## src/rtl/uart_pkg.sv

```systemverilog
`default_nettype none
// ============================================================================
//  Module      : uart_pkg
//  Description : Shared definitions for the UART frame parser: FSM state
//                encoding, error codes, default sync marker and a pointer
//                width helper.
//  Revision    : 1.0 - initial release
// ============================================================================
package uart_pkg;

    typedef enum logic [2:0] {
        ST_HUNT    = 3'd0,
        ST_LEN     = 3'd1,
        ST_PAYLOAD = 3'd2,
        ST_CHK     = 3'd3,
        ST_DRAIN   = 3'd4
    } state_t;

    localparam logic [2:0] c_err_none    = 3'd0;
    localparam logic [2:0] c_err_bad_len = 3'd1;
    localparam logic [2:0] c_err_bad_chk = 3'd2;
    localparam logic [2:0] c_err_timeout = 3'd3;
    localparam logic [2:0] c_err_overrun = 3'd4;

    localparam logic [7:0] c_sync_byte_default = 8'hA5;

    // Width of a counter/pointer addressing 0..depth-1, never below one bit.
    function automatic int ptr_width(input int depth);
        return (depth > 1) ? $clog2(depth) : 1;
    endfunction

endpackage
`default_nettype wire

```

## src/rtl/uart_frame_parser_if.sv

```systemverilog
`default_nettype none
// ============================================================================
//  Module      : uart_frame_parser_if
//  Description : Byte-stream bundle around the frame parser.
//                Ports: din/din_valid (receiver bytes in), dout/dout_valid/
//                dout_ready/dout_last (validated payload out), frame_ok,
//                frame_err, err_code (status).
//                master = parser side, slave = environment side.
//  Revision    : 1.0 - initial release
// ============================================================================
interface uart_frame_parser_if;
    logic [7:0] din;
    logic       din_valid;
    logic [7:0] dout;
    logic       dout_valid;
    logic       dout_ready;
    logic       dout_last;
    logic       frame_ok;
    logic       frame_err;
    logic [2:0] err_code;

    modport master (
        input  din, din_valid, dout_ready,
        output dout, dout_valid, dout_last, frame_ok, frame_err, err_code
    );

    modport slave (
        output din, din_valid, dout_ready,
        input  dout, dout_valid, dout_last, frame_ok, frame_err, err_code
    );
endinterface
`default_nettype wire

```

## src/rtl/uart_frame_parser_frame_buf.sv

```systemverilog
`default_nettype none
// ============================================================================
//  Module      : frame_buf
//  Description : DEPTH x 8 payload store, one synchronous write port and one
//                asynchronous read port. Contents are not reset.
//                Ports: clk, i_wr_en, i_wr_addr, i_wr_data, i_rd_addr,
//                o_rd_data.
//  Revision    : 1.0 - initial release
// ============================================================================
module frame_buf
    import uart_pkg::*;
#(
    parameter int DEPTH = 16,
    parameter int PTR_W = ptr_width(DEPTH)
) (
    input  wire logic             clk,
    input  wire logic             i_wr_en,
    input  wire logic [PTR_W-1:0] i_wr_addr,
    input  wire logic [7:0]       i_wr_data,
    input  wire logic [PTR_W-1:0] i_rd_addr,
    output logic      [7:0]       o_rd_data
);

    logic [7:0] r_mem [DEPTH];

    always_ff @(posedge clk) begin
        if (i_wr_en) begin
            r_mem[i_wr_addr] <= i_wr_data;
        end
    end

    assign o_rd_data = r_mem[i_rd_addr];

endmodule
`default_nettype wire

```

## src/rtl/uart_frame_parser.sv

```systemverilog
`default_nettype none
// ============================================================================
//  Module      : uart_frame_parser
//  Description : Frames the UART receiver byte stream as SYNC, LEN, payload,
//                CHK; buffers and checksums the payload and drains a
//                validated frame on a valid/ready byte stream. Bad length,
//                bad checksum, inter-byte timeout and overrun during drain
//                are reported on frame_err/err_code.
//                Ports: clk, rst (async, active high), bus (master modport).
//  Revision    : 1.0 - initial release
// ============================================================================
module uart_frame_parser
    import uart_pkg::*;
#(
    parameter int         MAX_LEN      = 16,
    parameter logic [7:0] SYNC_BYTE    = c_sync_byte_default,
    parameter int         TIMEOUT_CLKS = 20_000
) (
    input  wire logic            clk,
    input  wire logic            rst,
    uart_frame_parser_if.master  bus
);

    localparam int             PTR_W       = ptr_width(MAX_LEN);
    localparam int             TIMER_W     = ptr_width(TIMEOUT_CLKS);
    localparam logic [7:0]     c_max_len   = 8'(MAX_LEN);
    localparam logic [TIMER_W-1:0] c_timer_last = TIMER_W'(TIMEOUT_CLKS - 1);

    state_t               r_state,     w_state_nxt;
    logic [7:0]           r_len,       w_len_nxt;
    logic [7:0]           r_sum,       w_sum_nxt;
    logic [PTR_W-1:0]     r_wr_ptr,    w_wr_ptr_nxt;
    logic [PTR_W-1:0]     r_rd_ptr,    w_rd_ptr_nxt;
    logic [TIMER_W-1:0]   r_timer,     w_timer_nxt;
    logic                 r_frame_ok,  w_frame_ok_nxt;
    logic                 r_frame_err, w_frame_err_nxt;
    logic [2:0]           r_err_code,  w_err_code_nxt;

    logic                 w_buf_we;
    logic [7:0]           w_rd_data;
    logic                 w_timeout;
    logic                 w_draining;
    logic                 w_rd_last;

    frame_buf #(
        .DEPTH (MAX_LEN),
        .PTR_W (PTR_W)
    ) u_frame_buf (
        .clk       (clk),
        .i_wr_en   (w_buf_we),
        .i_wr_addr (r_wr_ptr),
        .i_wr_data (bus.din),
        .i_rd_addr (r_rd_ptr),
        .o_rd_data (w_rd_data)
    );

    assign w_timeout  = (r_timer == c_timer_last);
    assign w_draining = (r_state == ST_DRAIN);
    assign w_rd_last  = (8'(r_rd_ptr) == (r_len - 8'd1));

    // Drain outputs are combinational from the read pointer so the first
    // byte is already presented in the cycle frame_ok pulses.
    assign bus.dout_valid = w_draining;
    assign bus.dout       = w_draining ? w_rd_data : 8'h00;
    assign bus.dout_last  = w_draining && w_rd_last;
    assign bus.frame_ok   = r_frame_ok;
    assign bus.frame_err  = r_frame_err;
    assign bus.err_code   = r_err_code;

    always_ff @(posedge clk or posedge rst) begin
        if (rst) begin
            r_state     <= ST_HUNT;
            r_len       <= 8'h00;
            r_sum       <= 8'h00;
            r_wr_ptr    <= '0;
            r_rd_ptr    <= '0;
            r_timer     <= '0;
            r_frame_ok  <= 1'b0;
            r_frame_err <= 1'b0;
            r_err_code  <= c_err_none;
        end else begin
            r_state     <= w_state_nxt;
            r_len       <= w_len_nxt;
            r_sum       <= w_sum_nxt;
            r_wr_ptr    <= w_wr_ptr_nxt;
            r_rd_ptr    <= w_rd_ptr_nxt;
            r_timer     <= w_timer_nxt;
            r_frame_ok  <= w_frame_ok_nxt;
            r_frame_err <= w_frame_err_nxt;
            r_err_code  <= w_err_code_nxt;
        end
    end

    always_comb begin
        w_state_nxt     = r_state;
        w_len_nxt       = r_len;
        w_sum_nxt       = r_sum;
        w_wr_ptr_nxt    = r_wr_ptr;
        w_rd_ptr_nxt    = r_rd_ptr;
        w_timer_nxt     = r_timer;
        w_frame_ok_nxt  = 1'b0;
        w_frame_err_nxt = 1'b0;
        w_err_code_nxt  = r_err_code;
        w_buf_we        = 1'b0;

        case (r_state)
            ST_HUNT: begin
                if (bus.din_valid && (bus.din == SYNC_BYTE)) begin
                    w_state_nxt = ST_LEN;
                    w_timer_nxt = '0;
                end
            end

            ST_LEN: begin
                // A byte arriving in the terminal timer cycle takes priority
                // over the timeout in every in-frame state.
                if (bus.din_valid) begin
                    w_timer_nxt = '0;
                    if ((bus.din == 8'h00) || (bus.din > c_max_len)) begin
                        w_frame_err_nxt = 1'b1;
                        w_err_code_nxt  = c_err_bad_len;
                        w_state_nxt     = ST_HUNT;
                    end else begin
                        w_len_nxt    = bus.din;
                        w_sum_nxt    = bus.din;
                        w_wr_ptr_nxt = '0;
                        w_state_nxt  = ST_PAYLOAD;
                    end
                end else if (w_timeout) begin
                    w_frame_err_nxt = 1'b1;
                    w_err_code_nxt  = c_err_timeout;
                    w_state_nxt     = ST_HUNT;
                end else begin
                    w_timer_nxt = r_timer + TIMER_W'(1);
                end
            end

            ST_PAYLOAD: begin
                if (bus.din_valid) begin
                    w_timer_nxt = '0;
                    w_buf_we    = 1'b1;
                    w_sum_nxt   = r_sum + bus.din;
                    // Pointer is not advanced past the last slot so it never
                    // wraps when L == MAX_LEN is a power of two.
                    if (8'(r_wr_ptr) == (r_len - 8'd1)) begin
                        w_state_nxt = ST_CHK;
                    end else begin
                        w_wr_ptr_nxt = r_wr_ptr + PTR_W'(1);
                    end
                end else if (w_timeout) begin
                    w_frame_err_nxt = 1'b1;
                    w_err_code_nxt  = c_err_timeout;
                    w_state_nxt     = ST_HUNT;
                end else begin
                    w_timer_nxt = r_timer + TIMER_W'(1);
                end
            end

            ST_CHK: begin
                if (bus.din_valid) begin
                    w_timer_nxt = '0;
                    if (bus.din == r_sum) begin
                        w_frame_ok_nxt = 1'b1;
                        w_rd_ptr_nxt   = '0;
                        w_state_nxt    = ST_DRAIN;
                    end else begin
                        w_frame_err_nxt = 1'b1;
                        w_err_code_nxt  = c_err_bad_chk;
                        w_state_nxt     = ST_HUNT;
                    end
                end else if (w_timeout) begin
                    w_frame_err_nxt = 1'b1;
                    w_err_code_nxt  = c_err_timeout;
                    w_state_nxt     = ST_HUNT;
                end else begin
                    w_timer_nxt = r_timer + TIMER_W'(1);
                end
            end

            ST_DRAIN: begin
                // Incoming bytes cannot be buffered while draining; they are
                // dropped and flagged, the drain itself is unaffected.
                if (bus.din_valid) begin
                    w_frame_err_nxt = 1'b1;
                    w_err_code_nxt  = c_err_overrun;
                end
                if (bus.dout_ready) begin
                    if (w_rd_last) begin
                        w_state_nxt = ST_HUNT;
                    end else begin
                        w_rd_ptr_nxt = r_rd_ptr + PTR_W'(1);
                    end
                end
            end

            default: begin
                w_state_nxt = ST_HUNT;
            end
        endcase
    end

endmodule
`default_nettype wire

```

## src/flat_wrapper.sv

```systemverilog
// flat-port wrapper written by rule: the top's interface ports become plain ports
module uart_frame_parser_flat import uart_pkg::*;
#(
    parameter int         MAX_LEN      = 16,
    parameter logic [7:0] SYNC_BYTE    = c_sync_byte_default,
    parameter int         TIMEOUT_CLKS = 20_000
)
  (clk, rst, bus_din, bus_din_valid, bus_dout_ready, bus_dout, bus_dout_valid, bus_dout_last, bus_frame_ok, bus_frame_err, bus_err_code);
  uart_frame_parser_if bus_i ();
  input  wire logic clk;
  input  wire logic rst;
  input wire logic [$bits(bus_i.din)-1:0] bus_din;
  input wire logic [$bits(bus_i.din_valid)-1:0] bus_din_valid;
  input wire logic [$bits(bus_i.dout_ready)-1:0] bus_dout_ready;
  output wire logic [$bits(bus_i.dout)-1:0] bus_dout;
  output wire logic [$bits(bus_i.dout_valid)-1:0] bus_dout_valid;
  output wire logic [$bits(bus_i.dout_last)-1:0] bus_dout_last;
  output wire logic [$bits(bus_i.frame_ok)-1:0] bus_frame_ok;
  output wire logic [$bits(bus_i.frame_err)-1:0] bus_frame_err;
  output wire logic [$bits(bus_i.err_code)-1:0] bus_err_code;
  assign bus_i.din = bus_din;
  assign bus_i.din_valid = bus_din_valid;
  assign bus_i.dout_ready = bus_dout_ready;
  assign bus_dout = bus_i.dout;
  assign bus_dout_valid = bus_i.dout_valid;
  assign bus_dout_last = bus_i.dout_last;
  assign bus_frame_ok = bus_i.frame_ok;
  assign bus_frame_err = bus_i.frame_err;
  assign bus_err_code = bus_i.err_code;
  uart_frame_parser #(.MAX_LEN(MAX_LEN), .SYNC_BYTE(SYNC_BYTE), .TIMEOUT_CLKS(TIMEOUT_CLKS)) u_core (.clk(clk), .rst(rst), .bus(bus_i));
endmodule
```

## config.mk

```make
export PLATFORM = ihp-sg13g2
export DESIGN_NAME = uart_frame_parser_flat
export DESIGN_NICKNAME = d
export VERILOG_FILES = /design/src/rtl/uart_pkg.sv /design/src/rtl/uart_frame_parser_if.sv /design/src/rtl/uart_frame_parser_frame_buf.sv /design/src/rtl/uart_frame_parser.sv /design/src/flat_wrapper.sv
export SDC_FILE = /design/constraint.sdc
export NUM_CORES = 1
export LEC_CHECK = 0
export ABC_AREA = 1
export BUFFER_PORTS_ARGS = -buffer_cell sg13g2_buf_2
export CAP_MARGIN = 20
export CORE_ASPECT_RATIO = 1.4
export CORE_MARGIN = 17
export CORE_UTILIZATION = 30
export CTS_BUF_LIST = sg13g2_buf_16
export CTS_CLUSTER_SIZE = 8
export DETAILED_ROUTE_END_ITERATION = 10
export GPL_ROUTABILITY_DRIVEN = 0
export PLACE_DENSITY = 0.44
export REMOVE_ABC_BUFFERS = 1
export SYNTH_ARGS = -nofsm -noshare
export SYNTH_HDL_FRONTEND = slang
export SYNTH_SLANG_ARGS = --single-unit
```

## constraint.sdc

```tcl
create_clock -name clk -period 2.35 [get_ports clk]
set_input_delay 0 -clock clk [delete_from_list [all_inputs] [get_ports clk]]
set_output_delay 0 -clock clk [all_outputs]
set_load 0.005 [all_outputs]
```

==> impl_metrics.toml <==
[die]
fp.dieW_um = 231
initial_core_utilization_pct = 30.5
die_height_um = 310
die-area_mm2 = 0.0718
well_tap_count = 0
row_count = 72
io_count = 27
core_area_mm2 = 0.0536

[setup_path]
timing.critical_path.fanout_max = 8
worst-r2r-setup-slack_ns = 0.52
worst_endpoint_data_arrival_time_ns = 1.89
timing_worst_setup_path_type = "reg2out"
timing.critical_path.to_type = "primary output"
startpoint_type = "register"
cp_data_required_time_ns = 2.35

[timing]
setup_tns_ns = 0
pins_over_their_fanout_limit = 1
worst_slew_slack_as_a_fraction_of_its_limit_pct = 84.4
timing.clock.skew_ns = 0.00529
finalHoldViolCount = 0
tightestPinTransition_ns = 0.391
finalSetupViolations = 0
setup_repair_after_global_routing_missed_its_margin = "no"
min_period_over_period_pct = 80.5
report.final.slew_viol_count = 0
max_freq_mhz = 529
finalWorstPathRequiredPeriod_ns = 1.89

[clock_tree]
postCtsResizedCells = 0
post_cts_hold_buffer_count = 6
cts_max_path_buffers = 3
cts_root_buf = "sg13g2_buf_16"
numClockSinks = 175
cts_setup_buffers = 0
cts_tree = "built"
clkSlewWorstSetupHoldPaths_ns = 0.02
worst_skew_pair.late_latency_ns = 0.30
h_tree_levels = 5
cts-buffers-inserted = 49

[cells_and_area]
commonest_cells_after_routing_fill_and_taps_aside = "sg13g2_o21ai_1 (180), sg13g2_nand2_1 (175), sg13g2_dfrbpq_1 (175)"
final_util_pct = 37.1
nets = 1315
fill_cells = 3457
num_antenna_cells = 0
final_non_filler_cell_area_mm2 = 0.0199
final_common_cell = "sg13g2_o21ai_1"
post_route_cells_drive_above_1_share_pct = 8.13
area_growth_syn_to_layout_pct = 21.5

[min_path]
hold_path.class = "in2async"

[logic_synthesis]
number_of_different_library_cells_in_the_post_synthesis_netlist = 30
ys_dominant_reg_cell = "sg13g2_dfrbpq_1"
post_synth_inst_count = 1075
synth_sequential_area_ratio_pct = 52.4
ys.warnings.count = 1
ys_ff_latch = 175
synthesis.area_per_instance_um2 = 15.2
synthesis.area_mm2 = 0.0164

[placement]
count_of_port_buffers_added_during_placement = 26
dpl_cell_area_mm2 = 0.0175
hpwlAfterDp_mm = 26.8

[drt]
routedWlPerCell_um = 27.2
vias = 7633
vias_per_cell = 5.80
initialDrtViolationCount = 401
drtAntennaViolNets = 0
drc = 0
firstDrtPassIters = 4
route.final.wire_length_mm = 35.8

[run_status]
status = "finished, violations left"
violated_checks = "max-fanout violations"

[global_routing]
grt_start_max_net_pins = 17
global_route.usage.total_pct = 6.72
antenna_found_initial = 0
grt_pass1_vias = 7736
grt_first_pass_wirelength_mm = 54.4
grt-ovfl-total = 0

[flow_run]
max_cap_violations = 0

[power]
peakVddDrop_v = 0.00564
power.static_leakage_nw = 2200
p_per_area_mw_per_mm2 = 557
routing by layer:
layer | share of wire (%) | track usage (%) | wire [µm] | vias to the layer above
Metal1 | - | - | - | 4030
Metal2 | 56 | 17.5 | 20100 | 3518
Metal3 | 42 | 10.2 | 15000 | 85
Metal4 | 2.0 | 0 | 725 | 0
Metal5 | 0 | 0 | 0 | -
path summary, 6_finish.rpt:
path,start,end,cells past startpoint
worst min-delay path,rst,u_core.bus.frame_ok,2
max in group asynchronous,rst,u_core.r_timer[9],5
min in group clk,bus_din[7],u_core.r_len[0],4
worst max-delay path,u_core.r_rd_ptr[2],bus_dout[5],8
worst max register to register,u_core.r_state[2],u_core.u_frame_buf.r_mem[11][3],10
worst min register to register,u_core.r_len[6],u_core.r_len[6],1
critical path, cell delays in order (launching register included):
cell and delay (ns):
sg13g2_dfrbpq_1 0.24, sg13g2_inv_1 0.20, sg13g2_buf_1 0.27, sg13g2_buf_1 0.23, sg13g2_nand2_1 0.08, sg13g2_a221oi_1 0.23
sg13g2_o21ai_1 0.10, sg13g2_a21oi_1 0.13, sg13g2_buf_2 0.12
sequential cells by signal, indices dropped and copies added (netlist names):
name,flops
u_core.u_frame_buf.r_mem,128
u_core.bus.err_code,3
u_core.r_wr_ptr,4
u_core.r_sum,8
u_core.bus.frame_ok,1
u_core.bus.frame_err,1
u_core.r_state,3
u_core.r_len,8
u_core.r_timer,15
u_core.r_rd_ptr,4
synth_stat cells, drive strengths merged (4+ instances only):
cell	number	area share, %
and3	5	0.39
a22oi	6	0.40
dfrbpq	175	52
xnor2	9	0.80
inv	86	3.0
nor4	4	0.33
nand3	92	5.1
o21ai	180	10
xor2	8	0.71
nand2b	93	5.2
nand4	17	1.1
nor2	48	2.3
buf	81	4.7
nand2	181	8.2
nor3	17	1.0
nor2b	7	0.39
a21oi	51	2.8
a21o	9	0.70
report_power, final:
group          switching [mW]  internal [mW]  total, mW
Sequential              0.277           5.08       5.36
Clock                    1.17           3.04       4.21
Combinational           0.869          0.612       1.48
Total                    2.32           8.73       11.1
metrics by stage:
stage | cells | setup slack, ns | power (mW) | hold slack, ns
after floorplan | 1121 | 0.229 | 6.38 | 0.112
after global placement | 1246 | 0.524 | 6.87 | 0.227
after detailed placement | 1246 | 0.496 | 6.87 | 0.230
after CTS | 1316 | 0.387 | 11.1 | 0.0133
after global routing | 1316 | 0.218 | 11.5 | 0.0481
final | 1316 | 0.459 | 11.1 | 0.0429
cell type report:
cell class / count / area, µm² / share of cell area, %
Clock inverter: 15 / 81.6 / 0.411
Timing Repair Buffer: 131 / 1060 / 5.33
Sequential cell: 175 / 8570 / 43.1
Multi-Input combinational cell: 732 / 6510 / 32.8
Inverter: 86 / 490 / 2.47
Tie cell: 128 / 929 / 4.68
Clock buffer: 49 / 2220 / 11.2
logic make-up after synthesis:
family / synth area share [%]
flip-flops: 52.4
other: 0.0444
XOR/XNOR: 1.51
AND/OR/NAND/NOR: 24.1
AO/OA/AOI/OAI: 14.2
buffers and inverters: 7.70
No activity file was read; power rests on OpenSTA's default activity.
